--- config.mk ---
export PLATFORM = ihp-sg13g2
export DESIGN_NAME = fp_add_arbiter
export DESIGN_NICKNAME = d
export VERILOG_FILES = /design/src/rtl/fp_add_arbiter.sv
export SDC_FILE = /design/constraint.sdc
export NUM_CORES = 1
export LEC_CHECK = 0
export CORE_MARGIN = 22
export CORE_UTILIZATION = 54
export DETAILED_ROUTE_END_ITERATION = 10
export DONT_BUFFER_PORTS = 1
export PLACE_DENSITY = 0.74
export SYNTH_ARGS = -nofsm -noshare
export SYNTH_HDL_FRONTEND = slang
export SYNTH_SLANG_ARGS = --single-unit
--- constraint.sdc ---
create_clock -name clk -period 1.85 [get_ports clk]
set_input_delay 0.37 -clock clk [delete_from_list [all_inputs] [get_ports clk]]
set_output_delay 0.37 -clock clk [all_outputs]
set_load 0.01 [all_outputs]
--- src/rtl/fp_add_arbiter.sv ---
// fp_add_arbiter: round-robin front end that shares one floating-point adder
// among NREQ requesters. Each grant latches one lane's operands, holds the
// adder start level until a fresh result (or a timeout) and then spends one
// RELEASE cycle with the start level low before the next grant.
module fp_add_arbiter #(
  parameter int NREQ    = 4,
  parameter int TIMEOUT = 63,
  parameter int QUIET   = 8,
  parameter int DATA_W  = 32
) (
  input  logic                   clk,
  input  logic                   rst_n,
  input  logic [NREQ-1:0]        req,
  input  logic [NREQ*DATA_W-1:0] op_a,
  input  logic [NREQ*DATA_W-1:0] op_b,
  output logic [NREQ-1:0]        gnt,
  output logic [NREQ-1:0]        done,
  output logic [DATA_W-1:0]      sum,
  output logic                   err,
  output logic                   busy,
  output logic                   fp_add,
  output logic [DATA_W-1:0]      fp_a,
  output logic [DATA_W-1:0]      fp_b,
  input  logic [DATA_W-1:0]      fp_result,
  input  logic                   fp_ready
);

  localparam int LW      = (NREQ > 1) ? $clog2(NREQ) : 1;
  localparam int CNT_MAX = (TIMEOUT > QUIET) ? TIMEOUT : QUIET;
  localparam int CNT_W   = $clog2(CNT_MAX + 1);

  localparam logic [DATA_W-1:0] QNAN      = DATA_W'(32'h7FC00000);
  localparam logic [CNT_W-1:0]  QUIET_END = CNT_W'(QUIET);
  localparam logic [CNT_W-1:0]  TMO_END   = CNT_W'(TIMEOUT - 1);
  // A ready level seen in the first two issue cycles may be left over from
  // the previous operation, so it is not trusted until the counter gets here.
  localparam logic [CNT_W-1:0]  STALE_END = CNT_W'(2);
  localparam logic [LW-1:0]     LANE_LAST = LW'(NREQ - 1);

  typedef enum logic [1:0] {
    INIT    = 2'd0,
    IDLE    = 2'd1,
    ISSUE   = 2'd2,
    RELEASE = 2'd3
  } state_t;

  state_t            state;
  state_t            state_n;
  logic [CNT_W-1:0]  cnt;
  logic [LW-1:0]     last;
  logic [LW-1:0]     win;
  logic [LW-1:0]     pick;
  logic              err_flag;
  logic              grant_go;
  logic              accept;
  logic              tmo;

  // Round-robin search starting one lane after the last served lane.
  function automatic logic [LW-1:0] rr_pick(input logic [NREQ-1:0] r,
                                            input logic [LW-1:0]   lst);
    logic [LW-1:0] idx;
    logic          found;
    rr_pick = lst;
    found   = 1'b0;
    for (int k = 1; k <= NREQ; k++) begin
      idx = LW'((int'(lst) + k) % NREQ);
      if (!found && r[idx]) begin
        rr_pick = idx;
        found   = 1'b1;
      end
    end
  endfunction

  // One-hot lane marker for the gnt and done pulses.
  function automatic logic [NREQ-1:0] lane_mask(input logic [LW-1:0] i);
    lane_mask    = '0;
    lane_mask[i] = 1'b1;
  endfunction

  // State register; reset discards any operation in flight.
  always_ff @(posedge clk or negedge rst_n) begin
    if (!rst_n) begin
      state <= INIT;
    end else begin
      state <= state_n;
    end
  end

  // Next-state decode plus the one-cycle gnt/done/err pulses.
  always_comb begin
    state_n  = state;
    gnt      = '0;
    done     = '0;
    err      = 1'b0;
    grant_go = 1'b0;
    accept   = 1'b0;
    tmo      = 1'b0;
    pick     = rr_pick(req, last);
    case (state)
      INIT: begin
        if (cnt == QUIET_END) begin
          state_n = IDLE;
        end
      end
      IDLE: begin
        if (|req) begin
          grant_go = 1'b1;
          gnt      = lane_mask(pick);
          state_n  = ISSUE;
        end
      end
      ISSUE: begin
        if ((cnt >= STALE_END) && fp_ready) begin
          accept  = 1'b1;
          state_n = RELEASE;
        end else if (cnt == TMO_END) begin
          tmo     = 1'b1;
          state_n = RELEASE;
        end
      end
      RELEASE: begin
        done    = lane_mask(win);
        err     = err_flag;
        state_n = IDLE;
      end
      default: begin
        state_n = INIT;
      end
    endcase
  end

  assign busy = (state != IDLE);

  // Counter, operand latches, result capture and round-robin bookkeeping.
  always_ff @(posedge clk or negedge rst_n) begin
    if (!rst_n) begin
      cnt      <= '0;
      fp_a     <= '0;
      fp_b     <= '0;
      fp_add   <= 1'b0;
      sum      <= '0;
      err_flag <= 1'b0;
      win      <= LANE_LAST;
      last     <= LANE_LAST;
    end else begin
      case (state)
        INIT: begin
          if (cnt == QUIET_END) begin
            cnt <= '0;
          end else begin
            cnt <= cnt + 1'b1;
          end
        end
        IDLE: begin
          if (grant_go) begin
            fp_a     <= op_a[pick*DATA_W +: DATA_W];
            fp_b     <= op_b[pick*DATA_W +: DATA_W];
            fp_add   <= 1'b1;
            cnt      <= '0;
            win      <= pick;
            err_flag <= 1'b0;
          end
        end
        ISSUE: begin
          if (accept) begin
            sum    <= fp_result;
            fp_add <= 1'b0;
          end else if (tmo) begin
            sum      <= QNAN;
            fp_add   <= 1'b0;
            err_flag <= 1'b1;
          end else begin
            cnt <= cnt + 1'b1;
          end
        end
        RELEASE: begin
          last     <= win;
          err_flag <= 1'b0;
        end
        default: begin
          cnt <= '0;
        end
      endcase
    end
  end

endmodule
==> flow_summary.json, run 1 <==
{
  "hold_slack_ps": 167,
  "clock-sinks": 110,
  "cellPowerDensity_mw_per_mm2": 698,
  "muxShareOfSynthArea_pct": 0.234,
  "grt_pass1_wl_mm": 67.4,
  "wl_metal2_mm": 22.0,
  "slew_viol_final": 0,
  "synth_area_mm2": 0.0155,
  "cts_hold_buf": 0,
  "required_ps": 1480,
  "drv_fanout": 1,
  "dr_wl_metal4_mm": 2.72,
  "n_tap_cell": 0,
  "irDropWorstVdd_mv": 13.0,
  "slowest_delay_ps": 250,
  "routedWlPerCell_um": 36.8,
  "end_kind": "output port",
  "rows": 44,
  "drc": 0,
  "synth-simple-area-share_pct": 41.1,
  "start_kind": "flip-flop",
  "vias_per_cell": 7.27,
  "grt_setup_unrepaired": "no",
  "root_buffer": "buf_8",
  "power_mw": 11.7,
  "grt_pass1_vias": 8699,
  "antennaDiodeCount": 0,
  "avgSynthCellArea_um2": 13.1,
  "crit_path_max_fanout": 8,
  "status": "finished, violations left",
  "ioPinCount": 402,
  "first_pass_iters": 5,
  "die_y_um": 214,
  "final.setup_skew_ps": 12.0,
  "num-nets-final": 1578,
  "num_vias": 9324,
  "die_w_um": 214,
  "core_mm2": 0.0282,
  "initial_core_util_pct": 55.1,
  "violations": "max-fanout violations",
  "synth_compound_area_share_pct": 11.0,
  "cts_buffer_depth": 2,
  "post-place-ws_ps": 184,
  "grt_max_degree": 111,
  "fmax_mhz": 570,
  "leakage_nw": 801,
  "fillers": 1550,
  "hold_viol_final": 0,
  "ys_warn_count": 1,
  "metal3_length_mm": 22.4,
  "hold_path_class": "in2async",
  "grt_usage_pct": 13.3,
  "critical_path_class": "reg2out",
  "relSlewSlack_pct": 85.4,
  "setup-violations-final": 0,
  "synth_comb_area_leader": "simple AND/OR/NAND/NOR gates",
  "fin_crit_ps": 1750,
  "synthCells": 1189,
  "die_area_mm2": 0.0456,
  "drv_cap": 0,
  "path_cells": "nor2_1 -> o21ai_1 -> buf_2 -> and3_1 -> buf_8 -> nor3_1",
  "gr-total-overflow": 0,
  "path_clk_slew_ps": 30,
  "h-tree-depth": 4,
  "numPortBuffers": 0,
  "synth-seq-area-share_pct": 34.7,
  "drive_above_1_share_pct": 4.91,
  "fin_crit_sh_pct": 94.9,
  "tightest_slew_ps": 365,
  "syn_to_final_growth_pct": 7.97,
  "drt_iter0_drc": 744,
  "setup-tns-final_ps": 0,
  "ys_types": 28,
  "arrival_ps": 1380,
  "antenna_found_initial": 0,
  "dpl.hpwl_mm": 38.8,
  "wirelength_mm": 47.2,
  "ant_nets": 0,
  "fin_ws_ps": 95.2,
  "cts_buffers": 17,
  "ys_ff_latch": 110,
  "syn-num-nets": 1484,
  "insertion_delay_ps": 310,
  "cts_tree": "done",
  "synthXorXnorAreaFrac_pct": 0.374,
  "synthFlopType": "dfrbpq_1",
  "gp_congestion": 0.643,
  "cp_slowest_cell": "nor3_1"
}
[cell usage after synthesis (all sizes together), types with 11 or more instances]
| master | number | area [µm²] |
|---|---|---|
| nand4 | 193 | 2100 |
| buf | 143 | 1340 |
| nand3 | 136 | 1230 |
| o21ai | 136 | 1230 |
| inv | 113 | 615 |
| dfrbpq | 110 | 5390 |
| nand2 | 73 | 530 |
| nor2b | 67 | 608 |
| or2 | 66 | 599 |
| and4 | 64 | 929 |
| a22oi | 32 | 347 |
| nor2 | 11 | 79.8 |
[cells by family (layout without fill, tap and decap cells)]
logic type | after synthesis | after routing
compound gates | 180 | 180
xor+xnor | 4 | 4
buf+inv | 256 | 350
flops | 110 | 110
mux | 2 | 2
simple gates | 637 | 637
[routing by layer]
metal	share of wire (%)	track usage, %	vias up
Metal5	0.040	0	-
Metal4	5.8	0.501	5
Metal2	47	32.2	4377
Metal3	47	21.7	418
Metal1	-	-	4524
[through the flow]
step / cell area, µm² / util, % / instances
floorplan: 15500 / - / 1189
global placement: 16000 / 56.6 / 1259
detailed placement: 16000 / 56.6 / 1259
CTS: 16700 / 59.3 / 1278
global route: 16800 / 59.5 / 1283
finish: 16800 / 59.5 / 1283
[path summary, 6_finish.rpt]
kind                            cells past startpoint            startpoint  slack, ps                    to
worst max-delay path                                6   last[0]$_DFFE_PN1P_        100                gnt[1]
worst min-delay path                                0                 rst_n        170   sum[17]$_DFFE_PN0P_
worst max register to register                      9   last[0]$_DFFE_PN1P_        220   fp_a[4]$_DFFE_PN0P_
worst min register to register                      2  err_flag$_DFFE_PN0P_        310  err_flag$_DFFE_PN0P_
max in group asynchronous                           0                 rst_n       1590   fp_a[8]$_DFFE_PN0P_
min in group clk                                    2         fp_result[28]        180   sum[28]$_DFFE_PN0P_
[area by class of cell]
class | count | area [µm²] | area share (%)
sequential | 110 | 5390 | 32.2
timing repair buffer | 218 | 1810 | 10.8
inverter | 113 | 615 | 3.67
clock inverter | 2 | 10.9 | 0.0649
multi-input combinational | 823 | 8190 | 48.9
clock buffer | 17 | 749 | 4.47
[power breakdown]
group	internal, mW	total [mW]	switching, mW
registers	4.77	5.60	0.823
clock network	1.30	2.02	0.717
logic	1.59	4.09	2.50
[worst max-delay path: cells and delay by family (launching register included)]
kind                   cells  cell delay (ps)
AOI/OAI and AO/OA          1              130
buffers and inverters      2              210
and+or+nand+nor            3              510
DFF                        1              230
[sequential cells by signal, indices dropped and copies added, names as in the netlist]
signal    flops
cnt           6
err_flag      1
fp_a         32
fp_add        1
fp_b         32
last          2
state         2
sum          32
win           2
[placed cells by master (no fill, tap or decap), drive strengths merged]
cell type	instances
a21o	4
nand4	193
a21oi	8
and4	64
nand3	136
or2	66
nand3b	3
xnor2	4
and2	5
nor3	9
and3	2
nor4	5
nor2b	67
or3	1
nand2	73
a22oi	32
mux2	2
nor2	11
dfrbpq	110
o21ai	136
buf	235
inv	115
nand2b	2
[repair_timing]
| action | CTS | global route |
|---|---|---|
| setup buffers | 0 | 5 |
| endpoints found under the setup margin | 0 | 3 |
| resized for setup | 0 | 3 |
No activity file was read; power rests on OpenSTA's default activity.
==> inputs of run 2 (changes only) <==
--- a/config.mk
+++ b/config.mk
@@ -5,6 +5,7 @@
 export SDC_FILE = /design/constraint.sdc
 export NUM_CORES = 1
 export LEC_CHECK = 0
+export ABC_AREA = 1
 export CORE_MARGIN = 22
 export CORE_UTILIZATION = 54
 export DETAILED_ROUTE_END_ITERATION = 10
==> flow_summary.json, run 2 <==
{
  "dp_cells": 1196,
  "synth-seq-area-share_pct": 38.4,
  "antenna_found_initial": 0,
  "reg2reg_to": "fp_a[21]$_DFFE_PN0P_",
  "hold_slack_ps": 170,
  "hp-start": "fp_result[0]",
  "metal3_length_mm": 19.1,
  "start_kind": "flip-flop",
  "hold_path_class": "in2reg",
  "synth_top_cell_by_area": "dfrbpq_1",
  "fillers": 1400,
  "tightest_slew_ps": 249,
  "grt_usage_pct": 12.2,
  "synth_area_mm2": 0.0140,
  "die_w_um": 205,
  "h-tree-depth": 4,
  "ys_ff_latch": 110,
  "grt_pass1_vias": 7624,
  "cts_hold_buf": 0,
  "drive_above_1_share_pct": 7.24,
  "dr_wl_metal4_mm": 1.24,
  "grt_setup_unrepaired": "yes",
  "numPortBuffers": 0,
  "required_ps": 1480,
  "end_kind": "output port",
  "gp_congestion": 0.656,
  "synthCells": 1133,
  "cts_tree": "done",
  "cts_buffer_depth": 2,
  "r2r_setup_slack_ps": 100,
  "synth.top_cells.by_area": "dfrbpq_1, nand2_1, nand3_1, nand2b_1, nand3b_1",
  "num-nets-final": 1524,
  "insertion_delay_ps": 300,
  "fmax_mhz": 526,
  "min_path_cells": 2,
  "fin_crit_sh_pct": 103,
  "drv_fanout": 1,
  "fin_crit_ps": 1900,
  "final.setup_skew_ps": 8.85,
  "grt_pass1_wl_mm": 57.3,
  "finish.utilization_pct": 60.8,
  "stdcell_count": 1229,
  "yosysTopAreaCellShare_pct": 38.4,
  "antennaDiodeCount": 0,
  "dpl.hpwl_mm": 32.3,
  "hold_viol_final": 0,
  "initial_core_util_pct": 55.0,
  "ys_types": 26,
  "first_pass_iters": 4,
  "core_mm2": 0.0255,
  "synthFlopType": "dfrbpq_1",
  "violations": "max-fanout violations, negative setup slack",
  "gr-total-overflow": 0,
  "ant_nets": 0,
  "ys_warn_count": 1,
  "die_area_mm2": 0.0421,
  "setup-violations-final": 3,
  "wl_metal2_mm": 19.0,
  "root_buffer": "buf_8",
  "ioPinCount": 402,
  "multi_input_area_mm2": 0.00709,
  "crit_path_max_fanout": 8,
  "syn-num-nets": 1428,
  "regArea_mm2": 0.00539,
  "rows": 42,
  "slew_viol_final": 0,
  "avgSynthCellArea_um2": 12.4,
  "path_clk_slew_ps": 30,
  "routedWlPerCell_um": 32.0,
  "r2r_start": "last[0]$_DFFE_PN1P_",
  "die_y_um": 205,
  "hold_end": "sum[0]$_DFFE_PN0P_",
  "status": "finished, violations left",
  "final_common_cell": "nand2_1",
  "drv_cap": 0,
  "layout_common_cells": "nand2_1, nand3_1, nand2b_1",
  "reg.largest.list": "fp_a (32), fp_b (32), sum (32)",
  "post-place-ws_ps": 49.8,
  "drc": 0,
  "critical_path_class": "reg2out",
  "rr_worst_depth": 17,
  "synth.most_common_cell": "nand2_1",
  "clock-sinks": 110,
  "cts_buffers": 17,
  "wirelength_mm": 39.4,
  "n_tap_cell": 0,
  "arrival_ps": 1530,
  "grt_max_degree": 111,
  "drt_iter0_drc": 397,
  "num_vias": 7685,
  "fin_ws_ps": -51.7,
  "syn_to_final_growth_pct": 10.6,
  "relSlewSlack_pct": 90.1,
  "vias_per_cell": 6.25,
  "synth_common_cells": "nand2_1, nand3_1, nand2b_1, inv_1, dfrbpq_1"
}
==> run 2: cell types whose count changed after synthesis, moves of 61 or more <==
cell and change:
o21ai_1 -93, nand2_1 +240, and4_1 -64, nor2b_1 -66, nand3_1 +64, or2_1 -66
nand2b_1 +128, nand3b_1 +61, buf_1 -63, nand4_1 -192
==> run 2: what timing repair did <==
item	CTS	global route
setup endpoints to repair	4	66
setup buffers	11	4
resized for setup	7	43
gates cloned	0	0
pin swaps	3	23
==> run 2: worst max-delay path by stage <==
stage                        start                   end  slack [ps]  depth (start not counted)
6_report       last[0]$_DFFE_PN1P_                gnt[0]         -50                         10
4_1_cts        last[0]$_DFFE_PN1P_                gnt[2]          -3                         11
5_1_grt        last[0]$_DFFE_PN1P_                gnt[0]        -160                         10
3_5_place_dp   last[0]$_DFFE_PN1P_  fp_a[29]$_DFFE_PN0P_          50                         15
2_1_floorplan               req[0]                gnt[3]         230                         11
3_3_place_gp                req[0]   fp_a[8]$_DFFE_PN0P_          90                         14
==> run 2: logic make-up after synthesis <==
| group | count (synthesis) | synth area share, % |
|---|---|---|
| flops | 110 | 38.4 |
| buf+inv | 210 | 11.4 |
| compound gates | 55 | 3.71 |
| xor+xnor | 4 | 0.414 |
| simple gates | 754 | 46.1 |
==> run 2: area by class of cell <==
class                           count  area share (%)
Clock buffer                       17            4.83
Clock inverter                      2          0.0701
Inverter                          131            4.66
Multi-Input combinational cell    813            45.7
Sequential cell                   110            34.7
Timing Repair Buffer              156            10.0
==> run 2: layer usage <==
metal,GRT usage [%],share of wire (%),up-vias
Metal1,-,-,3855
Metal2,28.8,48,3585
Metal3,20.7,48,243
Metal4,0.0842,3.1,2
Metal5,0,0.071,-
==> run 2: worst max-delay path: stages (launching register included) <==
cell and delay, ps:
dfrbpq_2 220, buf_8 90, xor2_1 180, nor2_2 70
nor2_2 70, nand3_1 140, buf_1 110, nand2_1 60
nand2_2 90, buf_8 120, nor2_2 90
==> run 2: stage by stage <==
| stage | TNS, ps | instance area, µm² |
|---|---|---|
| CTS | -2.91 | 15300 |
| detailed placement | 0 | 14400 |
| floorplan | 0 | 14000 |
| global route | -873 | 15500 |
| finish | -91.2 | 15500 |
| global placement | 0 | 14400 |
Power of run 2 is left out: the tool's default activity adds up to more than one toggle a clock period on the data nets, which glitch-free logic cannot reach.
==> inputs of run 3 (changes only) <==
==> constraint.sdc (replaced) <==
create_clock -name clk -period 2.2 [get_ports clk]
set_input_delay 0.44 -clock clk [delete_from_list [all_inputs] [get_ports clk]]
set_output_delay 0.44 -clock clk [all_outputs]
set_load 0.01 [all_outputs]
==> flow_summary.json, run 3 (synthesis results as in run 2) <==
{
  "drc": 0,
  "fin_crit_ps": 2030,
  "setup-tns-final_ps": 0,
  "critical_path_class": "reg2out",
  "final.setup_skew_ps": 5.57,
  "num_vias": 7402,
  "drt_iter0_drc": 386,
  "h-tree-depth": 4,
  "cts_tree": "done",
  "grt_setup_unrepaired": "no",
  "hold_viol_final": 0,
  "fin_crit_sh_pct": 92.5,
  "antennaDiodeCount": 0,
  "start_kind": "flip-flop",
  "required_ps": 1760,
  "drv_cap": 0,
  "die_area_mm2": 0.0421,
  "relSlewSlack_pct": 88.0,
  "hold_path_class": "in2reg",
  "grt_pass1_vias": 7452,
  "dpl.hpwl_mm": 31.8,
  "metal3_length_mm": 19.2,
  "gr-total-overflow": 0,
  "arrival_ps": 1590,
  "grt_usage_pct": 11.8,
  "drv_fanout": 1,
  "cts_hold_buf": 0,
  "wirelength_mm": 38.1,
  "slew_viol_final": 0,
  "insertion_delay_ps": 300,
  "end_kind": "output port",
  "cts_buffer_depth": 2,
  "rows": 42,
  "tightest_slew_ps": 301,
  "cts_buffers": 17,
  "die_w_um": 205,
  "place_area_mm2": 0.0141,
  "finalInstanceArea_mm2": 0.0149,
  "grt_max_degree": 111,
  "status": "finished, violations left",
  "drive_above_1_share_pct": 3.67,
  "r2r_setup_slack_ps": 220,
  "first_pass_iters": 4,
  "grt_pass1_wl_mm": 55.5,
  "n_tap_cell": 0,
  "root_buffer": "buf_8",
  "vias_per_cell": 6.17,
  "wl_metal2_mm": 17.9,
  "num-nets-final": 1495,
  "die_y_um": 205,
  "reg.largest.list": "fp_a (32), fp_b (32), sum (32)",
  "fmax_mhz": 491,
  "syn_to_final_growth_pct": 6.22,
  "routedWlPerCell_um": 31.8,
  "clock-sinks": 110,
  "path_clk_slew_ps": 30,
  "gp_congestion": 0.656,
  "final_common_cell": "nand2_1",
  "highest_layer": "Metal4",
  "core_mm2": 0.0255,
  "setup-violations-final": 0,
  "initial_core_util_pct": 55.0,
  "ant_nets": 0,
  "numPortBuffers": 0,
  "crit_path_max_fanout": 8,
  "dr_wl_metal4_mm": 1.04,
  "antenna_found_initial": 0,
  "ioPinCount": 402,
  "violations": "max-fanout violations",
  "layout_common_cells": "nand2_1, nand3_1, nand2b_1"
}
-- run 3: changes by cell type in the layout (fill, tap and decap cells not counted), sizes merged --
| cell | before | now |
|---|---|---|
| buf | 173 | 144 |
-- run 3: metrics by stage --
step           hold WS, ps  cells  setup WS [ps]  utilization (%)
6_report               238   1200            165             58.4
5_1_grt                217   1200          0.123             58.4
4_1_cts                221   1200           6.57             58.3
3_5_place_dp           309   1180            250             55.3
3_3_place_gp           306   1180            288             55.3
2_1_floorplan          284   1133            439                -
-- run 3: routing by layer --
layer   vias to the layer above  GRT usage [%]
Metal1                     3798              -
Metal2                     3433           26.9
Metal3                      171           20.7
Metal4                        0          0.137
Metal5                        -              0
-- run 3: area by class of cell --
class	count	area (µm²)
flip-flops and latches	110	5390
repair buffers	127	973
clock inverters	2	10.9
multi-input cells	813	7050
clock buffers	17	749
inverters	131	724
fillers	1490	10600
-- run 3: worst max-delay path, stage by stage (launching register included) --
cell,delay [ps]
dfrbpq_2,230
buf_2,140
xnor2_1,140
nor2_1,80
nor2_2,80
nand3_1,180
nand2_1,80
nand2_1,90
buf_2,160
nor2_2,110
-- run 3: path summary, 6_finish.rpt --
kind | cells past startpoint | from | end
max | 9 | last[0]$_DFFE_PN1P_ | gnt[0]
min | 2 | fp_result[15] | sum[15]$_DFFE_PN0P_
max reg2reg | 17 | last[0]$_DFFE_PN1P_ | fp_b[1]$_DFFE_PN0P_
min reg2reg | 2 | cnt[2]$_DFFE_PN0P_ | cnt[2]$_DFFE_PN0P_
max in group asynchronous | 0 | rst_n | cnt[1]$_DFFE_PN0P_
min in group asynchronous | 0 | rst_n | fp_a[24]$_DFFE_PN0P_
-- run 3: what timing repair did --
action                                  in CTS  in global routing
endpoints found under the hold margin        0                  0
cloned                                       0                  0
gates resized for setup                      1                  4
endpoints found under the setup margin       1                 13
setup buffers                                1                  0
pin swaps                                    0                  1
Power of run 3 is left out for the same reason.
